**config.mk**
```make
export PLATFORM = ihp-sg13g2
export DESIGN_NAME = serial_sub_seq
export DESIGN_NICKNAME = d
export VERILOG_FILES = /design/src/rtl/serial_sub_pkg.sv /design/src/rtl/fullsub_cell.sv /design/src/rtl/serial_sub_seq.sv
export SDC_FILE = /design/constraint.sdc
export NUM_CORES = 1
export LEC_CHECK = 0
export ABC_AREA = 1
export ABC_CLOCK_PERIOD_IN_PS = 1900
export BUFFER_PORTS_ARGS = -buffer_cell sg13g2_buf_2
export CAP_MARGIN = 30
export CORE_AREA = 25 25 103 106
export CTS_CLUSTER_SIZE = 4
export DETAILED_ROUTE_END_ITERATION = 7
export DIE_AREA = 0 0 128 131
export GPL_ROUTABILITY_DRIVEN = 0
export PLACE_DENSITY = 0.77
export SLEW_MARGIN = 20
export SYNTH_ARGS = -nofsm -noshare
export SYNTH_HDL_FRONTEND = slang
export SYNTH_SLANG_ARGS = --single-unit
```
**constraint.sdc**
```tcl
create_clock -name clk -period 1.9 [get_ports clk]
set_clock_uncertainty 0.05 [all_clocks]
set_input_delay 0.19 -clock clk [delete_from_list [all_inputs] [get_ports clk]]
set_output_delay 0.19 -clock clk [all_outputs]
set_load 0.05 [all_outputs]
```
**src/rtl/serial_sub_pkg.sv**
```systemverilog
// Shared types for the bit-serial subtractor: FSM state encoding and default width.
package serial_sub_pkg;
  localparam int WIDTH_DEF = 8;

  typedef enum logic [1:0] {
    IDLE = 2'd0,
    RUN  = 2'd1,
    DONE = 2'd2
  } state_t;
endpackage

```
**src/rtl/fullsub_cell.sv**
```systemverilog
// One-bit full subtractor: d = a - b - bin, bout is the borrow out of this bit.
module fullsub_cell (
  input  logic a,
  input  logic b,
  input  logic bin,
  output logic d,
  output logic bout
);
  assign d    = a ^ b ^ bin;
  assign bout = (~a & b) | (~(a ^ b) & bin);
endmodule

```
**src/rtl/serial_sub_seq.sv**
```systemverilog
// Bit-serial WIDTH-bit subtractor, LSB-first, one bit per clock, valid/ready on both sides.
// Optional Zero flag output is enabled by defining SERIAL_SUB_ZERO_EN.
module serial_sub_seq
  import serial_sub_pkg::*;
#(
  parameter int WIDTH = WIDTH_DEF
) (
  input  logic             clk,
  input  logic             rst_n,
  input  logic             in_valid,
  output logic             in_ready,
  input  logic [WIDTH-1:0] A,
  input  logic [WIDTH-1:0] B,
  output logic             out_valid,
  input  logic             out_ready,
  output logic [WIDTH-1:0] Diff,
  output logic             Borrow,
  output logic             busy,
`ifdef SERIAL_SUB_ZERO_EN
  output logic             Zero,
`endif
  output state_t           dbg_state
);
  // Handshakes: a transfer occurs on a rising edge where valid and ready are both high;
  // the producer holds data stable while valid is high and ready is low.
  localparam int CW = (WIDTH > 1) ? $clog2(WIDTH) : 1;
  localparam logic [CW-1:0] LAST = CW'(WIDTH - 1);

  state_t          state, state_nxt;
  logic [WIDTH-1:0] a_sh, b_sh, diff_sh;
  logic [CW-1:0]    bit_cnt;
  logic             borrow_r;
  logic             cell_d, cell_bo;

  fullsub_cell u_cell (
    .a   (a_sh[0]),
    .b   (b_sh[0]),
    .bin (borrow_r),
    .d   (cell_d),
    .bout(cell_bo)
  );

  always_ff @(posedge clk or negedge rst_n) begin
    if (!rst_n) state <= IDLE;
    else        state <= state_nxt;
  end

  always_comb begin
    state_nxt = state;
    case (state)
      IDLE:    if (in_valid) state_nxt = RUN;
      RUN:     if (bit_cnt == LAST) state_nxt = DONE;
      DONE:    if (out_ready) state_nxt = IDLE;
      default: state_nxt = IDLE;
    endcase
  end

  always_ff @(posedge clk or negedge rst_n) begin
    if (!rst_n) begin
      a_sh     <= '0;
      b_sh     <= '0;
      diff_sh  <= '0;
      bit_cnt  <= '0;
      borrow_r <= 1'b0;
    end else begin
      case (state)
        IDLE: if (in_valid) begin
          a_sh     <= A;
          b_sh     <= B;
          diff_sh  <= '0;
          bit_cnt  <= '0;
          borrow_r <= 1'b0;
        end
        RUN: begin
          // Result bits enter at the MSB so after WIDTH shifts bit 0 holds the first difference bit.
          a_sh     <= {1'b0, a_sh[WIDTH-1:1]};
          b_sh     <= {1'b0, b_sh[WIDTH-1:1]};
          diff_sh  <= {cell_d, diff_sh[WIDTH-1:1]};
          borrow_r <= cell_bo;
          bit_cnt  <= bit_cnt + CW'(1);
        end
        default: ;
      endcase
    end
  end

`ifdef SERIAL_SUB_ZERO_EN
  logic zero_r;
  always_ff @(posedge clk or negedge rst_n) begin
    if (!rst_n)                          zero_r <= 1'b0;
    else if (state == IDLE && in_valid)  zero_r <= 1'b1;
    else if (state == RUN && cell_d)     zero_r <= 1'b0;
  end
  assign Zero = zero_r;
`endif

  assign in_ready  = (state == IDLE);
  assign busy      = (state == RUN);
  assign out_valid = (state == DONE);
  assign Diff      = diff_sh;
  assign Borrow    = borrow_r;
  assign dbg_state = state;
endmodule

```
==> results of run 1 <==
metal layers:
metal   global-route usage (%)  vias up  routed length [um]
Metal4                       0        0                  39
Metal5                       0        -                   0
Metal1                       -      655                   -
Metal2                    10.3      482                2670
Metal3                    6.23       15                1930
worst max-delay path, cell delays in order, from the launching register on:
cell and delay [ns]:
dfrbpq_1 0.21, buf_1 0.15, inv_2 0.06, nor2_2 0.17, buf_2 0.20
kinds of logic after synthesis:
| group | synth area share, % |
|---|---|
| DFF | 55.1 |
| AOI/OAI and AO/OA | 14.6 |
| and+or+nand+nor | 20.9 |
| buffers and inverters | 9.46 |
flip-flops by register name, indices dropped and copies added (netlist names):
name and flops:
Borrow 1, b_sh 8, dbg_state 2, bit_cnt 3
Diff 8, a_sh 8
final timing paths:
kind	from	endpoint	slack, ns	cells past startpoint
min in group clk	B[7]	b_sh[7]	0.12	3
worst min register to register	Diff[0]	Diff[0]	0.24	2
worst max-delay path	dbg_state[0]	busy	0.65	4
worst min-delay path	rst_n	dbg_state[1]	0.11	1
worst max register to register	dbg_state[0]	a_sh[2]	0.66	7
max in group asynchronous	rst_n	a_sh[4]	1.14	3
synthesized netlist by cell type (all sizes together):
cell type | n | area share, %
nor2 | 21 | 6.0
a22oi | 1 | 0.41
nand2 | 25 | 6.9
nand2b | 13 | 5.2
buf | 8 | 5.9
inv | 16 | 3.6
o21ai | 24 | 8.2
nor3 | 2 | 0.68
dfrbpq | 30 | 55
nand3 | 6 | 2.0
a21oi | 17 | 6.0
report_power, final:
part	switching, mW	internal [mW]
Sequential	0.108	1.24
Clock	0.145	0.176
Combinational	0.613	0.281
Total	0.866	1.69
area by class of cell:
class / count / area, sq um / area share [%]
flip-flops and latches: 30 / 1470 / 48.0
repair buffers: 48 / 408 / 13.3
clock buffers: 9 / 131 / 4.27
multi-input cells: 109 / 945 / 30.9
inverters: 16 / 96.2 / 3.14
clock inverters: 2 / 10.9 / 0.356
==> impl_metrics.py, run 1 <==
metrics = {
    "clock_tree": {
        "cts_made_buffers": 9,
        "clk_pin_slew_ns": 0.03,
        "clockBufferDepth": 2,
        "postCtsSetupRepairBufs": 0,
        "cts-root-buf": "buf_4",
        "tritoncts": "built",
        "htreeDepth": 3,
        "cts_sinks": 30,
        "clk_latency_ns": 0.22,
        "cts-resized-gates": 0,
        "postCtsHoldBufs": 0,
    },
    "synthesis": {
        "syn_nets": 183,
        "syn_area_sq_um": 2670,
        "synth.distinct_cells": 19,
        "ys.warnings.count": 1,
        "seq_area_frac_synth_pct": 55.1,
        "avgSynthCellArea_sq_um": 16.4,
        "yosys_register_bits": 30,
        "syn_inst": 163,
    },
    "sta": {
        "clock.fmax_mhz": 801,
        "rsz0062_at_grt": "no",
        "final_hold_viol_count": 0,
        "setup_slack_ns": 0.651,
        "setup_tns_ns": 0,
        "slew_viol_final": 0,
        "holdWs_ns": 0.111,
        "drv_fanout": 0,
        "setup_violations": 0,
        "slew_headroom_pct": 91.2,
        "period_needed_ns": 1.25,
        "max_slew.worst_pin.slew_ns": 0.221,
        "fin_crit_sh_pct": 65.7,
    },
    "finish": {
        "final_common_cell": "buf_2",
        "syn_to_final_growth_pct": 14.8,
        "design_area_sq_um": 3060,
        "nNetsFinal": 234,
        "drive_gt1_share_pct": 24.8,
        "fin_cells": 214,
        "final_cell_mix": "buf_2, dfrbpq_1, nand2_1, o21ai_1, nor2_1",
        "diodes": 0,
        "fill_cells": 383,
        "fin_util_pct": 49.9,
    },
    "die": {
        "start_util_pct": 43.5,
        "placeableCoreArea_sq_um": 6130,
        "die_x_um": 128,
        "die_area_sq_um": 16800,
        "row_count": 21,
        "io_pins": 34,
        "die_h_um": 131,
        "tapCellCount": 0,
    },
    "placement": {
        "dp_slack_ns": 0.643,
        "place_hpwl_um": 3720,
        "numPortBuffers": 33,
        "placed_cell_area_sq_um": 2920,
        "place_inst": 203,
    },
    "hold_path": {
        "min_path_type": "in2async",
    },
    "grt": {
        "antenna_found_initial": 0,
        "grt_use_total_pct": 4.02,
        "grt_pass1_vias": 1165,
        "gr-total-overflow": 0,
        "grt_pass1_wl_um": 7220,
        "grt_max_degree": 9,
    },
    "route": {
        "drt-initial-drc-count": 58,
        "via_per_inst": 5.38,
        "ant_nets": 0,
        "dr.pass1.iters": 4,
        "drcViolationCount": 0,
        "wl_per_cell_um": 21.6,
        "wl_um": 4630,
        "vias": 1152,
    },
    "setup_path": {
        "path_max_fanout": 8,
        "startpoint_type": "register",
        "cp.required_ns": 1.66,
        "arrival_ns": 1.01,
        "end_kind": "output pin",
        "crit_type": "reg2out",
    },
    "power_and_ir_drop": {
        "total_power_mw": 2.56,
        "ir_worst_vdd_uv": 4910,
        "leakage_nw": 203,
        "power_density_nw_per_um2": 836,
    },
    "run": {
        "maxCapViolations": 0,
    },
    "outcome": {
        "status": "finished clean",
    },
}
Power figures use the tool's default switching activity.
==> run 2: changes to the inputs <==
- ABC_CLOCK_PERIOD_IN_PS: 1900 -> 1100
- PLACE_DENSITY: 0.77 -> 0.8
- clock period: 1.9 -> 1.1 ns (I/O delays scaled with it)
==> impl_metrics.py, run 2 (same netlist as run 1, synthesis figures left out) <==
metrics = {
    "outcome": {
        "status": "finished clean",
    },
    "grt": {
        "grt_use_total_pct": 4.11,
        "grt_pass1_wl_um": 7340,
        "antenna_found_initial": 0,
        "grt_pass1_vias": 1191,
        "grt_max_degree": 9,
        "gr-total-overflow": 0,
    },
    "route": {
        "wl_metal2_um": 2780,
        "vias": 1169,
        "dr.pass1.iters": 4,
        "drcViolationCount": 0,
        "ant_nets": 0,
        "wl_per_cell_um": 21.8,
        "drt-initial-drc-count": 51,
        "wl_metal4_um": 20,
        "dr_wl_metal3_um": 2000,
        "wl_um": 4800,
        "via_per_inst": 5.31,
        "top_layer_used": "Metal4",
    },
    "setup_path": {
        "startpoint_type": "register",
        "cp_num_buf_inv": 3,
        "crit_path_start": "dbg_state[0]",
        "crit_slowest_cell": "dfrbpq_1",
        "cp.required_ns": 0.94,
        "path_max_fanout": 7,
        "cp_top_family": "buffers and inverters",
        "reg2reg_from": "dbg_state[0]",
        "arrival_ns": 0.88,
        "worstPathCellList": "inv_2 > nor2_2 > buf_8 > buf_4",
        "end_kind": "output pin",
        "crit_type": "reg2out",
        "max_stage_delay_ns": 0.25,
    },
    "placement": {
        "dp_slack_ns": 0.152,
        "numPortBuffers": 33,
        "place_inst": 206,
        "place_hpwl_um": 3680,
    },
    "finish": {
        "drive_gt1_share_pct": 27.3,
        "final_cell_mix": "buf_2, dfrbpq_1, nand2_1, o21ai_1, nor2_1",
        "final_common_cell": "buf_2",
        "nNetsFinal": 240,
        "diodes": 0,
        "syn_to_final_growth_pct": 19.9,
        "fin_cells": 220,
    },
    "clock_tree": {
        "cts_sinks": 30,
        "tritoncts": "built",
        "clk_latency_ns": 0.22,
        "cts-root-buf": "buf_4",
        "cts_made_buffers": 9,
        "htreeDepth": 3,
        "clk_pin_slew_ns": 0.04,
        "clockBufferDepth": 2,
    },
    "sta": {
        "max_slew.worst_pin.slew_ns": 0.221,
        "setup_slack_ns": 0.0630,
        "slew_viol_final": 0,
        "final_hold_viol_count": 0,
        "clock.fmax_mhz": 964,
        "setup_violations": 0,
        "drv_fanout": 0,
        "slew_headroom_pct": 91.2,
        "fin_crit_sh_pct": 94.3,
        "period_needed_ns": 1.04,
    },
    "die": {
        "row_count": 21,
        "die_h_um": 131,
        "tapCellCount": 0,
        "start_util_pct": 43.5,
        "die_x_um": 128,
        "placeableCoreArea_sq_um": 6130,
        "io_pins": 34,
        "die_area_sq_um": 16800,
    },
    "power_and_ir_drop": {
        "power_frac_clock_pct": 11.9,
        "pwr-share-comb_pct": 38.2,
        "p_sw_mw": 1.55,
        "p_int_mw": 3.11,
        "seqPwrFrac_pct": 49.9,
        "leakage_nw": 200,
        "power_density_nw_per_um2": 1460,
        "ir_worst_vdd_uv": 12400,
        "switching_share_pct": 33.2,
    },
    "hold_path": {
        "min_path_type": "in2reg",
        "hold_start": "A[7]",
    },
    "run": {
        "maxCapViolations": 0,
    },
}
## run 2: cell types whose count changed in the layout (fill, tap and decap cells not counted), sizes merged
cell / before / now
buf: 57 / 63
## run 2: power by group through the flow
stage / registers, mW / clock network [mW] / logic (mW)
after floorplan: 2.54 / 0 / 1.09
after global placement: 2.33 / 0 / 1.68
after detailed placement: 2.34 / 0 / 1.71
after CTS: 2.33 / 0.571 / 1.76
after global routing: 2.38 / 0.624 / 1.96
final: 2.33 / 0.556 / 1.78
## run 2: repair_timing
action	4_1_cts	5_1_grt
hold buffers	0	0
pin swaps	0	1
setup endpoints to repair	1	1
gates resized for setup	3	0
setup buffers	0	3
## run 2: cell type report
cell class / count / area [sq um]
clock inverter: 2 / 10.9
multi-input combinational: 109 / 949
fill: 365 / 2940
inverter: 16 / 96.2
timing repair buffer: 54 / 541
clock buffer: 9 / 131
sequential: 30 / 1470
## run 2: metal layers
metal	up-vias	global-route usage, %
Metal1	663	-
Metal2	498	10.7
Metal3	8	6.17
Metal4	0	0
Metal5	-	0
## run 2: worst reg2reg max path, stage by stage (launching register included)
cell,delay [ns]
dfrbpq_1,0.25
inv_2,0.06
a21oi_2,0.15
buf_1,0.14
inv_4,0.06
nor2_2,0.06
nor2_1,0.04
nor2_1,0.05
## run 2: worst paths after layout
path / to / slack (ns) / cells past startpoint
min: a_sh[7] / 0.02 / 3
max: busy / 0.06 / 4
max reg2reg: bit_cnt[1] / 0.13 / 7
min in group asynchronous: b_sh[4] / 0.06 / 1
min reg2reg: Diff[0] / 0.24 / 2
max in group asynchronous: Diff[5] / 0.65 / 2
## run 2: per-stage QoR
| step | instance area (sq um) | total power, mW | TNS, ns | hold slack (ns) | utilization [%] |
|---|---|---|---|---|---|
| finish | 3200 | 4.66 | 0 | 0.0184 | 52.1 |
| global route | 3200 | 4.96 | -0.00339 | 0.00459 | 52.1 |
| CTS | 3180 | 4.67 | 0 | 0.0157 | 51.8 |
| detailed placement | 3010 | 4.06 | 0 | 0.235 | 49.1 |
| global placement | 3010 | 4.01 | 0 | 0.231 | 49.1 |
| floorplan | 2670 | 3.64 | 0 | 0.157 | - |
==> run 3: changes to the inputs <==
--- a/constraint.sdc
+++ b/constraint.sdc
@@ -4,2 +4,2 @@
 set_output_delay 0.11 -clock clk [all_outputs]
-set_load 0.05 [all_outputs]
+set_load 0.1 [all_outputs]
==> impl_metrics.py, run 3 (same netlist as run 1, synthesis figures left out) <==
metrics = {
    "outcome": {
        "status": "finished clean",
    },
    "power_and_ir_drop": {
        "power_frac_clock_pct": 12.2,
        "seqPwrFrac_pct": 46.2,
        "pwr-share-comb_pct": 41.6,
        "p_int_mw": 3.14,
        "p_sw_mw": 1.92,
        "power_density_nw_per_um2": 1560,
        "switching_share_pct": 38.0,
        "ir_worst_vdd_uv": 12000,
        "leakage_nw": 197,
    },
    "die": {
        "die_x_um": 128,
        "die_area_sq_um": 16800,
        "die_h_um": 131,
        "start_util_pct": 43.5,
        "tapCellCount": 0,
        "placeableCoreArea_sq_um": 6130,
        "io_pins": 34,
        "row_count": 21,
    },
    "setup_path": {
        "r2r-end": "a_sh[1]",
        "end_kind": "output pin",
        "path_max_fanout": 5,
        "arrival_ns": 0.85,
        "crit_type": "reg2out",
        "worstRegToRegCells": 6,
        "startpoint_type": "register",
        "reg2reg_from": "dbg_state[1]",
        "rrSetupSlack_ns": 0.16,
        "cp.required_ns": 0.94,
    },
    "route": {
        "via_per_inst": 5.24,
        "drt-initial-drc-count": 66,
        "ant_nets": 0,
        "wl_um": 4790,
        "wl_per_cell_um": 21.4,
        "drcViolationCount": 0,
        "vias": 1174,
        "dr.pass1.iters": 4,
    },
    "sta": {
        "setup_violations": 0,
        "period_needed_ns": 1.01,
        "clock.fmax_mhz": 988,
        "slew_headroom_pct": 91.0,
        "max_slew.worst_pin.slew_ns": 0.226,
        "holdWs_ns": 0.0335,
        "rsz0062_at_grt": "no",
        "drv_fanout": 0,
        "final_hold_viol_count": 0,
        "fin_crit_sh_pct": 92.0,
        "slew_viol_final": 0,
    },
    "clock_tree": {
        "postCtsSetupRepairBufs": 0,
        "htreeDepth": 3,
        "cts-root-buf": "buf_4",
        "clockBufferDepth": 2,
        "cts_made_buffers": 9,
        "clk_pin_slew_ns": 0.03,
        "clk_latency_ns": 0.22,
        "tritoncts": "built",
        "cts_sinks": 30,
    },
    "run": {
        "maxCapViolations": 0,
    },
    "grt": {
        "grt_max_degree": 9,
        "grt_pass1_vias": 1208,
        "antenna_found_initial": 0,
        "grt_pass1_wl_um": 7510,
        "grt_use_total_pct": 4.23,
        "gr-total-overflow": 0,
    },
    "hold_path": {
        "hold_depth": 3,
        "min_to": "a_sh[7]",
        "min_path_type": "in2reg",
        "hold_start": "in_valid",
    },
    "finish": {
        "diodes": 0,
        "nNetsFinal": 240,
        "drive_gt1_share_pct": 27.2,
        "final_cell_mix": "buf_2, dfrbpq_1, nand2_1, o21ai_1, buf_1",
        "fin_util_pct": 52.9,
        "syn_to_final_growth_pct": 21.8,
        "fill_cells": 359,
        "final_common_cell": "buf_2",
    },
    "placement": {
        "place_hpwl_um": 3670,
        "numPortBuffers": 33,
    },
}
-- run 3: cell types whose count changed in the layout (fill, tap and decap cells not counted), sizes merged --
cell and change:
dlygate4sd3 +2, buf +2
-- run 3: repair_timing --
| item | CTS | global route |
|---|---|---|
| hold endpoints to repair | 1 | 1 |
| setup endpoints to repair | 0 | 2 |
| resized for setup | 0 | 3 |
| hold buffers | 1 | 1 |
-- run 3: layout make-up --
class / instances / area [sq um] / area share (%)
Clock inverter: 2 / 10.9 / 0.335
Inverter: 16 / 96.2 / 2.96
Clock buffer: 13 / 160 / 4.92
Multi-Input combinational cell: 109 / 953 / 29.3
Timing Repair Buffer: 54 / 555 / 17.1
Sequential cell: 30 / 1470 / 45.4
-- run 3: worst max-delay path, cell delays in order, from the launching register on --
cell and delay [ns]:
dfrbpq_2 0.21, buf_1 0.13, nor2_2 0.11, buf_4 0.19
-- run 3: per-layer routing --
metal	GRT usage, %	wire length (um)
Metal5	0	0
Metal4	0	39
Metal3	6.77	2060
Metal2	10.5	2690
-- run 3: worst max-delay path by stage --
| stage | startpoint | to | slack [ns] | depth (start not counted) |
|---|---|---|---|---|
| final | dbg_state[0] | in_ready | 0.09 | 3 |
| after global routing | dbg_state[0] | in_ready | 0.03 | 3 |
| after CTS | dbg_state[0] | busy | 0.006 | 3 |
| after detailed placement | dbg_state[1] | a_sh[2] | 0.15 | 6 |
| after global placement | dbg_state[1] | a_sh[2] | 0.20 | 6 |
| after floorplan | dbg_state[0] | a_sh[7] | -0.05 | 4 |
-- run 3: through the flow --
step	setup WS [ns]	setup TNS, ns	area [sq um]	power (mW)	cells
6_report	0.0877	0	3250	5.06	224
5_1_grt	0.0257	0	3250	5.35	224
4_1_cts	0.00612	0	3210	5.06	223
3_5_place_dp	0.151	0	3020	4.42	207
3_3_place_gp	0.200	0	3020	4.37	207
2_1_floorplan	-0.0520	-0.104	2680	4.03	163
-- run 3: power by group through the flow --
| stage | clock (mW) | sequential, mW | combinational [mW] |
|---|---|---|---|
| 6_report | 0.620 | 2.34 | 2.11 |
| 5_1_grt | 0.690 | 2.38 | 2.28 |
| 4_1_cts | 0.636 | 2.34 | 2.08 |
| 3_5_place_dp | 0 | 2.36 | 2.07 |
| 3_3_place_gp | 0 | 2.34 | 2.03 |
| 2_1_floorplan | 0 | 2.82 | 1.20 |
